## config.mk

```make
export PLATFORM = asap7
export DESIGN_NAME = byte_serial_adder
export DESIGN_NICKNAME = d
export VERILOG_FILES = /design/src/rtl/byte_serial_adder.sv
export SDC_FILE = /design/constraint.sdc
export NUM_CORES = 1
export LEC_CHECK = 0
export BUFFER_PORTS_ARGS = -buffer_cell BUFx2_ASAP7_75t_R
export CAP_MARGIN = 25
export CORE_MARGIN = 1.2
export CORE_UTILIZATION = 48
export CORNER = TC
export CTS_CLUSTER_SIZE = 24
export DETAILED_ROUTE_END_ITERATION = 12
export PLACE_DENSITY = 0.84
export SLEW_MARGIN = 20
export SYNTH_ARGS = -nofsm -noshare
export SYNTH_HDL_FRONTEND = slang
export SYNTH_SLANG_ARGS = --single-unit
```

## constraint.sdc

```tcl
# times in ps, capacitances in fF
create_clock -name clk -period 295 [get_ports clk]
set_clock_uncertainty 15 [all_clocks]
set_input_delay 44.25 -clock clk [delete_from_list [all_inputs] [get_ports clk]]
set_output_delay 44.25 -clock clk [all_outputs]
set_load 2 [all_outputs]
```

## src/rtl/byte_serial_adder.sv

```systemverilog
// ---------------------------------------------------------------------------
// byte_serial_adder
//
// Purpose:
//   Sequences a wide add or subtract through an external, purely
//   combinational 8-bit carry-lookahead adder. Each RUN cycle sends one byte
//   to the adder, least-significant byte first. The adder's carry out is
//   kept as the carry in for the next byte. After the last byte, the block
//   presents the assembled result with carry, signed-overflow and zero flags.
//
// Parameters:
//   NUM_BYTES  operand width in bytes (2..16); W = 8*NUM_BYTES
//
// Ports:
//   clk, rst             rising-edge clock, asynchronous active-high reset
//   in_valid, in_ready   operand handshake (in_ready high only in IDLE)
//   op_a, op_b           W-bit operands
//   carry_in             external carry (ignored when sub=1)
//   sub                  1 = A - B, computed as A + ~B + 1
//   cla_in1, cla_in2     byte operands driven to the external adder
//   cla_cin              carry driven to the external adder
//   cla_sum, cla_cout    sum byte and carry sampled from the external adder
//   out_valid, out_ready result handshake
//   result               W-bit sum, modulo 2^W
//   carry_out            final carry (for subtract, 1 = no borrow)
//   overflow             two's-complement overflow
//   zero                 result == 0
// ---------------------------------------------------------------------------
module byte_serial_adder #(
  parameter  int NUM_BYTES = 4,
  localparam int W         = 8 * NUM_BYTES
) (
  input  logic         clk,
  input  logic         rst,
  input  logic         in_valid,
  output logic         in_ready,
  input  logic [W-1:0] op_a,
  input  logic [W-1:0] op_b,
  input  logic         carry_in,
  input  logic         sub,
  output logic [7:0]   cla_in1,
  output logic [7:0]   cla_in2,
  output logic         cla_cin,
  input  logic [7:0]   cla_sum,
  input  logic         cla_cout,
  output logic         out_valid,
  input  logic         out_ready,
  output logic [W-1:0] result,
  output logic         carry_out,
  output logic         overflow,
  output logic         zero
);

  localparam int IDX_W = $clog2(NUM_BYTES);

  typedef enum logic [1:0] {
    IDLE,
    RUN,
    DONE
  } state_t;

  state_t           state;
  state_t           state_next;
  logic [IDX_W-1:0] idx;
  logic             carry_reg;
  logic [W-1:0]     a_reg;
  logic [W-1:0]     b_reg;
  logic [W-1:0]     result_merged;
  logic             last_byte;

  assign last_byte = (idx == IDX_W'(NUM_BYTES - 1));

  // The result with the byte currently being produced by the adder already
  // written in. The zero flag is computed from this value, so the flag is
  // ready on the same edge that stores the final byte.
  always_comb begin
    result_merged = result;
    result_merged[idx*8 +: 8] = cla_sum;
  end

  // State register. Because the reset is asynchronous, asserting it
  // mid-operation drops straight back to IDLE and abandons the partial sum.
  always_ff @(posedge clk or posedge rst) begin
    if (rst) begin
      state <= IDLE;
    end else begin
      state <= state_next;
    end
  end

  // Next-state logic and handshake/adder outputs. Outside RUN, the adder
  // pins are held at zero so the external adder sees quiescent inputs.
  always_comb begin
    state_next = state;
    in_ready   = 1'b0;
    out_valid  = 1'b0;
    cla_in1    = 8'h00;
    cla_in2    = 8'h00;
    cla_cin    = 1'b0;
    case (state)
      IDLE: begin
        in_ready = 1'b1;
        if (in_valid) begin
          state_next = RUN;
        end
      end
      RUN: begin
        cla_in1 = a_reg[idx*8 +: 8];
        cla_in2 = b_reg[idx*8 +: 8];
        cla_cin = carry_reg;
        if (last_byte) begin
          state_next = DONE;
        end
      end
      DONE: begin
        out_valid = 1'b1;
        if (out_ready) begin
          state_next = IDLE;
        end
      end
      default: begin
        state_next = IDLE;
      end
    endcase
  end

  // Datapath. Operands are captured on accept, with B already inverted for
  // subtraction so RUN only ever adds. Each RUN edge stores one sum byte
  // and the carry for the next byte. The flags are registered on the edge
  // that stores the last byte, and they then hold through DONE.
  always_ff @(posedge clk or posedge rst) begin
    if (rst) begin
      idx       <= '0;
      carry_reg <= 1'b0;
      a_reg     <= '0;
      b_reg     <= '0;
      result    <= '0;
      carry_out <= 1'b0;
      overflow  <= 1'b0;
      zero      <= 1'b0;
    end else begin
      case (state)
        IDLE: begin
          if (in_valid) begin
            a_reg     <= op_a;
            b_reg     <= sub ? ~op_b : op_b;
            carry_reg <= sub ? 1'b1 : carry_in;
            idx       <= '0;
          end
        end
        RUN: begin
          result    <= result_merged;
          carry_reg <= cla_cout;
          idx       <= last_byte ? '0 : idx + 1'b1;
          if (last_byte) begin
            carry_out <= cla_cout;
            overflow  <= (a_reg[W-1] == b_reg[W-1]) && (cla_sum[7] != a_reg[W-1]);
            zero      <= (result_merged == '0);
          end
        end
        default: begin
        end
      endcase
    end
  end

endmodule

```

==> results.cfg, run 1 <==
[cts]
cts_buffers = 9
clkLatencyLatePin_ps = 67
htree_levels = 3
root_buffer = BUFx4
tritoncts = done
cts.sinks = 104
clock_path_buffers = 2
cts.reportedPaths.clkPinSlew_ps = 33

[route]
drtAntennaViolNets = 0
via_per_inst = 6.71
wl_mm = 2.08
drtIter0Drc = 236
drc = 0
firstDrtPassIters = 4
wl_per_cell_microns = 2.00
num_vias = 6981

[placed_design]
place_area_sq_um = 102
io_buffers = 132
hpwl_mm = 1.43
gp_congestion = 0.578
dp.cells = 927
post-place-ws_ps = 3.19

[logic_synthesis]
synth_area_per_cell_sq_um = 0.139
syn_inst = 620
synthSimpleGateAreaFrac_pct = 13.7
ys_types = 30
ys_seq_elements = 104
yosysSeqAreaShare_pct = 45.7
synth_comb_area_leader = compound AO/OA/AOI/OAI gates
yosysWarnings = 1
synth_compound_area_share_pct = 26.3
synth_area_sq_um = 86.4
synthXorXnorAreaFrac_pct = 5.94
synth_fa_ha_area_share_pct = 0

[sta]
fin_ws_ps = -41.9
setup_violations = 17
post-route-min-period_ps = 337
max_slew_margin_pct = 59.2
rsz0062_at_grt = true
drv_slew = 0
fin_crit_sh_pct = 114
clock.fmax_mhz = 2970
worstMarginPinSlew_ps = 131
hold_viol_final = 0

[layout]
instances_no_fill = 1041
design_area_sq_um = 113
n_antenna_cell = 0
final_common_cell = BUFx2
drive_above_1_share_pct = 49.7
syn_to_final_growth_pct = 30.9
final_nets = 1017
final_cell_mix = BUFx2 (205), DFFASRHQNx1 (104), TIEHIx1 (104)

[global_route]
overflow = 0
grt_pass1_vias = 6404
grt_max_degree = 78
track_usage_pct = 10.0
grt_pass1_wl_mm = 3.20

[pwr]
ir_drop_mv = 5.62
p_leak_nw = 80.5
power.density_nw_per_um2 = 23800

[setup_path]
crit_type = flip-flop to output pin
worstPathMaxFanout = 12
startpoint_type = flip-flop
ff2ff_setup_slack_ps = -30
cp.required_ps = 236
end_kind = output pin
cp_data_arrival_time_ps = 278

[run_status]
status = finished, violations left
violations = setup timing

[floorplanning]
design.core.area_sq_um = 176
chipHeight_microns = 15.8
die-area_sq_um = 250
die_w_microns = 15.8
start_util_pct = 48.9
rows = 49
io_pins = 133

[worst_hold_path]
hold_class = input port to flip-flop

[flow_run]
maxCapViolations = 0
routing by layer:
metal | wire length (microns) | global-route usage [%] | up-vias
M1 | - | - | 2585
M5 | 70 | 2.79 | 0
M2 | 712 | 22.3 | 3800
M6 | 0 | 0 | 0
M3 | 1070 | 21.1 | 526
M4 | 236 | 2.65 | 70
M7 | 0 | 0 | -
worst paths after layout:
kind	from	endpoint	depth (start not counted)
min	op_b[5]	b_reg[5]$_DFFE_PP0P_	3
min reg2reg	overflow$_DFFE_PP0P_	overflow$_DFFE_PP0P_	1
min in group asynchronous	rst	result[17]$_DFFE_PP0P_	4
max in group asynchronous	rst	result[4]$_DFFE_PP0P_	5
max reg2reg	idx[0]$_DFFE_PP0P_	zero$_DFFE_PP0P_	8
max	idx[0]$_DFFE_PP0P_	cla_in2[4]	6
synth_stat cells (all sizes together):
library cell,instances,share of area (%)
NAND2,76,7.7
OA211,35,4.7
AO22,2,0.30
XOR2,32,5.9
AND3,12,1.2
AO33,4,0.68
OR4,2,0.24
OR5,1,0.14
DFFASRHQN,104,46
AND4,3,0.35
NOR2,11,1.1
TIEHI,1,0.051
AO32,7,0.95
OAI21,2,0.27
AND5,1,0.14
BUF,46,4.2
INV,81,4.2
AOI21,1,0.14
AO21,73,7.4
OR2,2,0.20
OA22,1,0.17
AND2,22,2.4
OA21,99,12
OR3,2,0.20
stage by stage:
stage | total power, mW | utilization, % | hold WS, ps | TNS (ps)
2_1_floorplan | 2.02 | - | 37.1 | 0
3_5_place_dp | 2.30 | 57.9 | 48.0 | 0
5_1_grt | 2.78 | 64.1 | -0.0578 | -840
3_3_place_gp | 2.28 | 57.9 | 47.7 | 0
6_report | 2.69 | 64.1 | 2.17 | -656
4_1_cts | 2.64 | 63.2 | 1.20 | -660
worst max-delay path, stage by stage (launching register included):
cell and delay (ps):
DFFASRHQNx1 63, BUFx6f 25, BUFx6f 24, NAND2x1 10, OA211x2 36, OA21x2 25, BUFx2 22
cell type report:
type	count	area, sq um
fill	913	63.4
clock buffer	13	1.68
inverter	81	3.63
tie	104	4.55
clock inverter	3	0.248
sequential	104	39.4
timing repair buffer	250	20.6
tap	98	2.86
multi-input combinational	388	40.0
kinds of logic after synthesis:
family,after synthesis
xor gates and xnor gates,32
buffers and inverters,127
AOI/OAI and AO/OA,224
DFF,104
and+or+nand+nor,132
other,1
where the power goes:
part / switching [mW] / internal (mW) / leakage (nW) / total (mW)
logic: 0.720 / 0.859 / 59.0 / 1.58
registers: 0.140 / 0.718 / 19.1 / 0.858
clock network: 0.141 / 0.111 / 2.45 / 0.252
total: 1.00 / 1.69 / 80.5 / 2.69
what timing repair did:
action | in CTS | in global routing
endpoints found under the hold margin | 93 | 12
cloned | 2 | 1
hold buffers | 77 | 12
endpoints found under the setup margin | 17 | 27
resized for setup | 30 | 10
setup buffers | 4 | 3
pin swaps | 1 | 2
No activity file was read; power rests on OpenSTA's default activity.
==> inputs of run 2 (changes only) <==
--- a/config.mk
+++ b/config.mk
@@ -8,11 +8,12 @@
 export BUFFER_PORTS_ARGS = -buffer_cell BUFx2_ASAP7_75t_R
 export CAP_MARGIN = 25
 export CORE_MARGIN = 1.2
-export CORE_UTILIZATION = 48
+export CORE_UTILIZATION = 51
 export CORNER = TC
 export CTS_CLUSTER_SIZE = 24
 export DETAILED_ROUTE_END_ITERATION = 12
-export PLACE_DENSITY = 0.84
+export PLACE_DENSITY = 0.88
+export REMOVE_ABC_BUFFERS = 1
 export SLEW_MARGIN = 20
 export SYNTH_ARGS = -nofsm -noshare
 export SYNTH_HDL_FRONTEND = slang
==> run 2 against run 1 <==
  * The run still ends with setup timing unresolved
  * Count of clock-buffer cells in the layout fell by 1
  * Flip-flop and latch count did not move
  * Critical path depth did not move
  * Non-clock buffer count rose by 14
  * Final cell count rose by 0.96%
  * Worst hold slack improved by 2.3 ps
  * Combinational power rose by 11%
  * Largest cell class unchanged
  * Largest power group unchanged
  * Highest routed layer unchanged
==> results.cfg, run 2 (synthesized netlist as in run 1, its figures left out) <==
[pwr]
switching_share_pct = 37.3
power_frac_seq_pct = 30.5
clockPowerShare_pct = 7.9
power.net_switching_mw = 1.06
combPwrFrac_pct = 61.6
p_int_mw = 1.78
ir_drop_mv = 6.25
power.density_nw_per_um2 = 24400
power_mw = 2.84
p_leak_nw = 86.4

[route]
wl_m3_mm = 1.16
drtIter0Drc = 259
wl_mm = 2.26
wl_m4_microns = 317
drc = 0
firstDrtPassIters = 4
drtAntennaViolNets = 0
m2_length_microns = 714
via_per_inst = 6.86
wl_per_cell_microns = 2.15
num_vias = 7205

[setup_path]
worstPathCellList = BUFx10, BUFx12f, NAND2x1, OA211x2, OA21x2, BUFx6f
cpLargestDelayFamily = buffers and inverters
startpoint_type = flip-flop
slowest_stage = DFFASRHQNx1
cp.required_ps = 236
max_stage_delay_ps = 74
crit_type = flip-flop to output pin
end_kind = output pin
worstPathMaxFanout = 8
path_buf_inv = 3
cp_data_arrival_time_ps = 292

[worst_hold_path]
hold_class = input port to flip-flop

[global_route]
grt_pass1_vias = 6729
overflow = 0
track_usage_pct = 11.0
grt_pass1_wl_mm = 3.43
grt_max_degree = 67

[placed_design]
post-place-ws_ps = 3.17
gp_congestion = 0.569
place_area_sq_um = 102
hpwl_mm = 1.43
io_buffers = 132

[floorplanning]
io_pins = 133
die_w_microns = 15.4
die-area_sq_um = 238
chipHeight_microns = 15.4
design.core.area_sq_um = 164
start_util_pct = 52.5
rows = 47

[sta]
post-route-min-period_ps = 352
drv_slew = 0
fin_ws_ps = -56.5
rsz0062_at_grt = true
clock.fmax_mhz = 2840
worstMarginPinSlew_ps = 103
fin_crit_sh_pct = 119
hold_viol_final = 0
setup_violations = 18
max_slew_margin_pct = 67.8

[cts]
cts.reportedPaths.clkPinSlew_ps = 33
htree_levels = 3
cts_buffers = 9
clock_path_buffers = 2
tritoncts = done
clkLatencyLatePin_ps = 68
root_buffer = BUFx4
cts.sinks = 104

[run_status]
status = finished, violations left
violations = setup timing

[layout]
design_area_sq_um = 116
n_antenna_cell = 0
fin_util_pct = 70.6
final_common_cell = BUFx2
syn_to_final_growth_pct = 34.4
final_cell_mix = BUFx2 (194), DFFASRHQNx1 (104), TIEHIx1 (104)
final_nets = 1031
drive_above_1_share_pct = 51.0

[flow_run]
maxCapViolations = 0
==> run 2: cell types whose count changed in the layout (fill, tap and decap cells not counted), sizes merged <==
cell / change
BUF: +13
INV: +1
==> run 2: repair_timing <==
action | CTS | global route
endpoints found under the hold margin | 89 | 1
setup endpoints to repair | 18 | 99
cloned | 4 | 3
setup buffers | 14 | 11
hold buffers | 77 | 1
resized for setup | 52 | 39
pin swaps | 6 | 12
==> run 2: worst register-to-register path: cells and delay by family, from the launching register on <==
kind	cells	stage delay, ps
AOI/OAI and AO/OA	3	80
and+or+nand+nor	2	55
DFF	1	71
buffers and inverters	4	74
==> run 2: worst paths after layout <==
check,from,end,slack (ps),cells past startpoint
max reg2reg,idx[1]$_DFFE_PP0P_,zero$_DFFE_PP0P_,-19,9
min,op_b[12],b_reg[12]$_DFFE_PP0P_,4,3
max,idx[0]$_DFFE_PP0P_,cla_in2[1],-57,6
min in group asynchronous,rst,a_reg[17]$_DFFE_PP0P_,12,4
min reg2reg,overflow$_DFFE_PP0P_,overflow$_DFFE_PP0P_,48,1
max in group asynchronous,rst,b_reg[1]$_DFFE_PP0P_,161,5
==> run 2: cell type report <==
type,count,area [sq um]
Sequential cell,104,39.4
Inverter,81,3.65
Fill cell,755,48.4
Multi-Input combinational cell,388,40.4
Clock inverter,4,0.335
Clock buffer,12,1.27
Timing Repair Buffer,264,23.8
Tap cell,94,2.74
Tie cell,104,4.55
==> run 2: power groups by stage <==
stage / sequential [mW] / clock, mW / combinational, mW
5_1_grt: 0.874 / 0.236 / 1.81
2_1_floorplan: 0.906 / 0 / 1.06
3_5_place_dp: 0.872 / 0 / 1.45
3_3_place_gp: 0.869 / 0 / 1.43
6_report: 0.864 / 0.224 / 1.75
4_1_cts: 0.859 / 0.223 / 1.64
==> run 2: per-stage QoR <==
| step | TNS [ps] | hold WS (ps) | std cells |
|---|---|---|---|
| final | -882 | 4.46 | 1051 |
| after global routing | -1052 | 0.480 | 1051 |
| after floorplan | -32876 | 37.2 | 677 |
| after global placement | 0 | 46.8 | 927 |
| after detailed placement | 0 | 47.3 | 927 |
| after CTS | -954 | 0.0281 | 1038 |
==> run 2: per-layer routing <==
layer  GRT usage, %  vias to the layer above  share of wire [%]
M1                -                     2613                  -
M2             23.8                     3862                 32
M3             23.6                      659                 51
M4             3.52                       71                 14
M5             2.70                        0                3.0
M6                0                        0                  0
M7                0                        -                  0
==> inputs of run 3 (changes only) <==
--- a/config.mk
+++ b/config.mk
@@ -8,11 +8,11 @@
 export BUFFER_PORTS_ARGS = -buffer_cell BUFx2_ASAP7_75t_R
 export CAP_MARGIN = 25
 export CORE_MARGIN = 1.2
-export CORE_UTILIZATION = 51
+export CORE_UTILIZATION = 45
 export CORNER = TC
 export CTS_CLUSTER_SIZE = 24
 export DETAILED_ROUTE_END_ITERATION = 12
-export PLACE_DENSITY = 0.88
+export PLACE_DENSITY = 0.8
 export REMOVE_ABC_BUFFERS = 1
 export SLEW_MARGIN = 20
 export SYNTH_ARGS = -nofsm -noshare
==> run 3 against run 2 <==
  * The run still ends with setup timing unresolved
  * Count of clock-buffer cells in the layout fell by 2
  * First-iteration DRC count fell by 34%
  * Routed wire length fell by 5.9%
  * Largest power group unchanged
  * Highest routed layer unchanged
==> results.cfg, run 3 (synthesized netlist as in run 1, its figures left out) <==
[pwr]
p_leak_nw = 83.4
clockPowerShare_pct = 8.8
power.net_switching_mw = 1.02
power.density_nw_per_um2 = 23300
power_frac_seq_pct = 31.5
power_mw = 2.70
switching_share_pct = 37.9
combPwrFrac_pct = 59.7
p_int_mw = 1.68
ir_drop_mv = 6.80

[layout]
n_fill_cell = 911
syn_to_final_growth_pct = 34.2
instances_no_fill = 1075
final_cell_mix = BUFx2 (229), DFFASRHQNx1 (104), TIEHIx1 (104)
drive_above_1_share_pct = 51.5
final_common_cell = BUFx2
final_nets = 1049
n_antenna_cell = 0

[worst_hold_path]
hold_start = cla_sum[4]
holdPathStages = 3
hold_class = input port to flip-flop
holdPathEnd = result[20]$_DFFE_PP0P_

[setup_path]
end_kind = output pin
regToRegEndpoint = zero$_DFFE_PP0P_
cp.required_ps = 236
ff2ff_setup_slack_ps = -43
crit_type = flip-flop to output pin
startpoint_type = flip-flop
cp_data_arrival_time_ps = 281
reg2reg_from = idx[0]$_DFFE_PP0P_
reg2regPathDepth = 9
worstPathMaxFanout = 6

[cts]
cts.sinks = 104
tritoncts = done
root_buffer = BUFx4
clock_path_buffers = 2
htree_levels = 3
cts_buffers = 9
clkLatencyLatePin_ps = 68
cts.reportedPaths.clkPinSlew_ps = 34

[placed_design]
hpwl_mm = 1.39
gp_congestion = 0.563
io_buffers = 132
post-place-ws_ps = -1.51
dp.cells = 931

[global_route]
grt_max_degree = 57
track_usage_pct = 9.68
grt_pass1_wl_mm = 3.29
grt_pass1_vias = 6483
overflow = 0

[route]
wl_per_cell_microns = 1.98
num_vias = 7117
m2_length_microns = 721
drtIter0Drc = 172
drc = 0
wl_m4_microns = 313
firstDrtPassIters = 4
wl_mm = 2.13
via_per_inst = 6.62
wl_m3_mm = 1.03
drtAntennaViolNets = 0

[sta]
max_slew_margin_pct = 59.5
hold_viol_final = 0
worstMarginPinSlew_ps = 129
fin_crit_sh_pct = 115
fin_ws_ps = -45.0
setup_violations = 34
rsz0062_at_grt = true
clock.fmax_mhz = 2940
drv_slew = 0
post-route-min-period_ps = 340

[floorplanning]
design.core.area_sq_um = 186
rows = 50
start_util_pct = 46.5
io_pins = 133
die_w_microns = 16.3
die-area_sq_um = 264
chipHeight_microns = 16.3

[flow_run]
maxCapViolations = 0

[run_status]
status = finished, violations left
violations = setup timing
[run 3: layer usage]
metal	part of all wire [%]	vias up	GRT usage [%]
M1	-	2649	-
M2	34	3834	22.5
M3	48	568	19.0
M4	15	66	3.29
M5	3.1	0	2.71
M6	0	0	0
M7	0	-	0
[run 3: what timing repair did]
action	CTS	global route
pin swaps	7	1
hold buffers	84	21
endpoints found under the setup margin	20	47
resized for setup	41	4
cloned	5	0
setup buffers	14	6
endpoints found under the hold margin	90	21
[run 3: worst max-delay path by stage]
stage | start | endpoint | slack [ps] | cells after the start
2_1_floorplan | idx[0]$_DFFE_PP0P_ | overflow$_DFFE_PP0P_ | -288 | 4
6_report | idx[0]$_DFFE_PP0P_ | cla_in1[4] | -45 | 7
3_5_place_dp | idx[1]$_DFFE_PP0P_ | overflow$_DFFE_PP0P_ | -2 | 5
4_1_cts | idx[0]$_DFFE_PP0P_ | cla_in1[4] | -47 | 7
5_1_grt | idx[0]$_DFFE_PP0P_ | cla_in1[5] | -54 | 7
3_3_place_gp | idx[1]$_DFFE_PP0P_ | overflow$_DFFE_PP0P_ | -0.8 | 5
[run 3: power groups by stage]
| stage | clock network, mW | registers, mW | logic, mW |
|---|---|---|---|
| floorplan | 0 | 0.906 | 1.06 |
| global placement | 0 | 0.868 | 1.42 |
| detailed placement | 0 | 0.870 | 1.43 |
| CTS | 0.237 | 0.852 | 1.59 |
| global route | 0.249 | 0.864 | 1.69 |
| finish | 0.237 | 0.852 | 1.61 |
[run 3: worst max-delay path: stages (launching register included)]
cell and delay, ps:
DFFASRHQNx1 63, BUFx6f 24, BUFx6f 19, BUFx12f 18, NAND2x1 8, OA211x2 35
OA21x2 26, BUFx6f 18
[run 3: final cells by class]
cell class | instances | area, sq um | area share (%)
Multi-Input combinational cell | 388 | 40.2 | 34.7
Sequential cell | 104 | 39.4 | 34.0
Timing Repair Buffer | 282 | 23.1 | 19.9
Tie cell | 104 | 4.55 | 3.92
Inverter | 81 | 3.65 | 3.14
Tap cell | 100 | 2.92 | 2.52
Clock buffer | 10 | 1.12 | 0.968
Clock inverter | 6 | 1.02 | 0.880
[run 3: metrics by stage]
stage | hold WS [ps] | util, % | TNS, ps | area (sq um)
finish | 0.851 | 62.4 | -864 | 116
global route | 0.0145 | 62.4 | -1145 | 116
CTS | 0.0320 | 61.3 | -842 | 114
detailed placement | 48.8 | 55.0 | -1.51 | 102
global placement | 49.3 | 55.0 | -0.773 | 102
floorplan | 37.2 | - | -32876 | 87.2
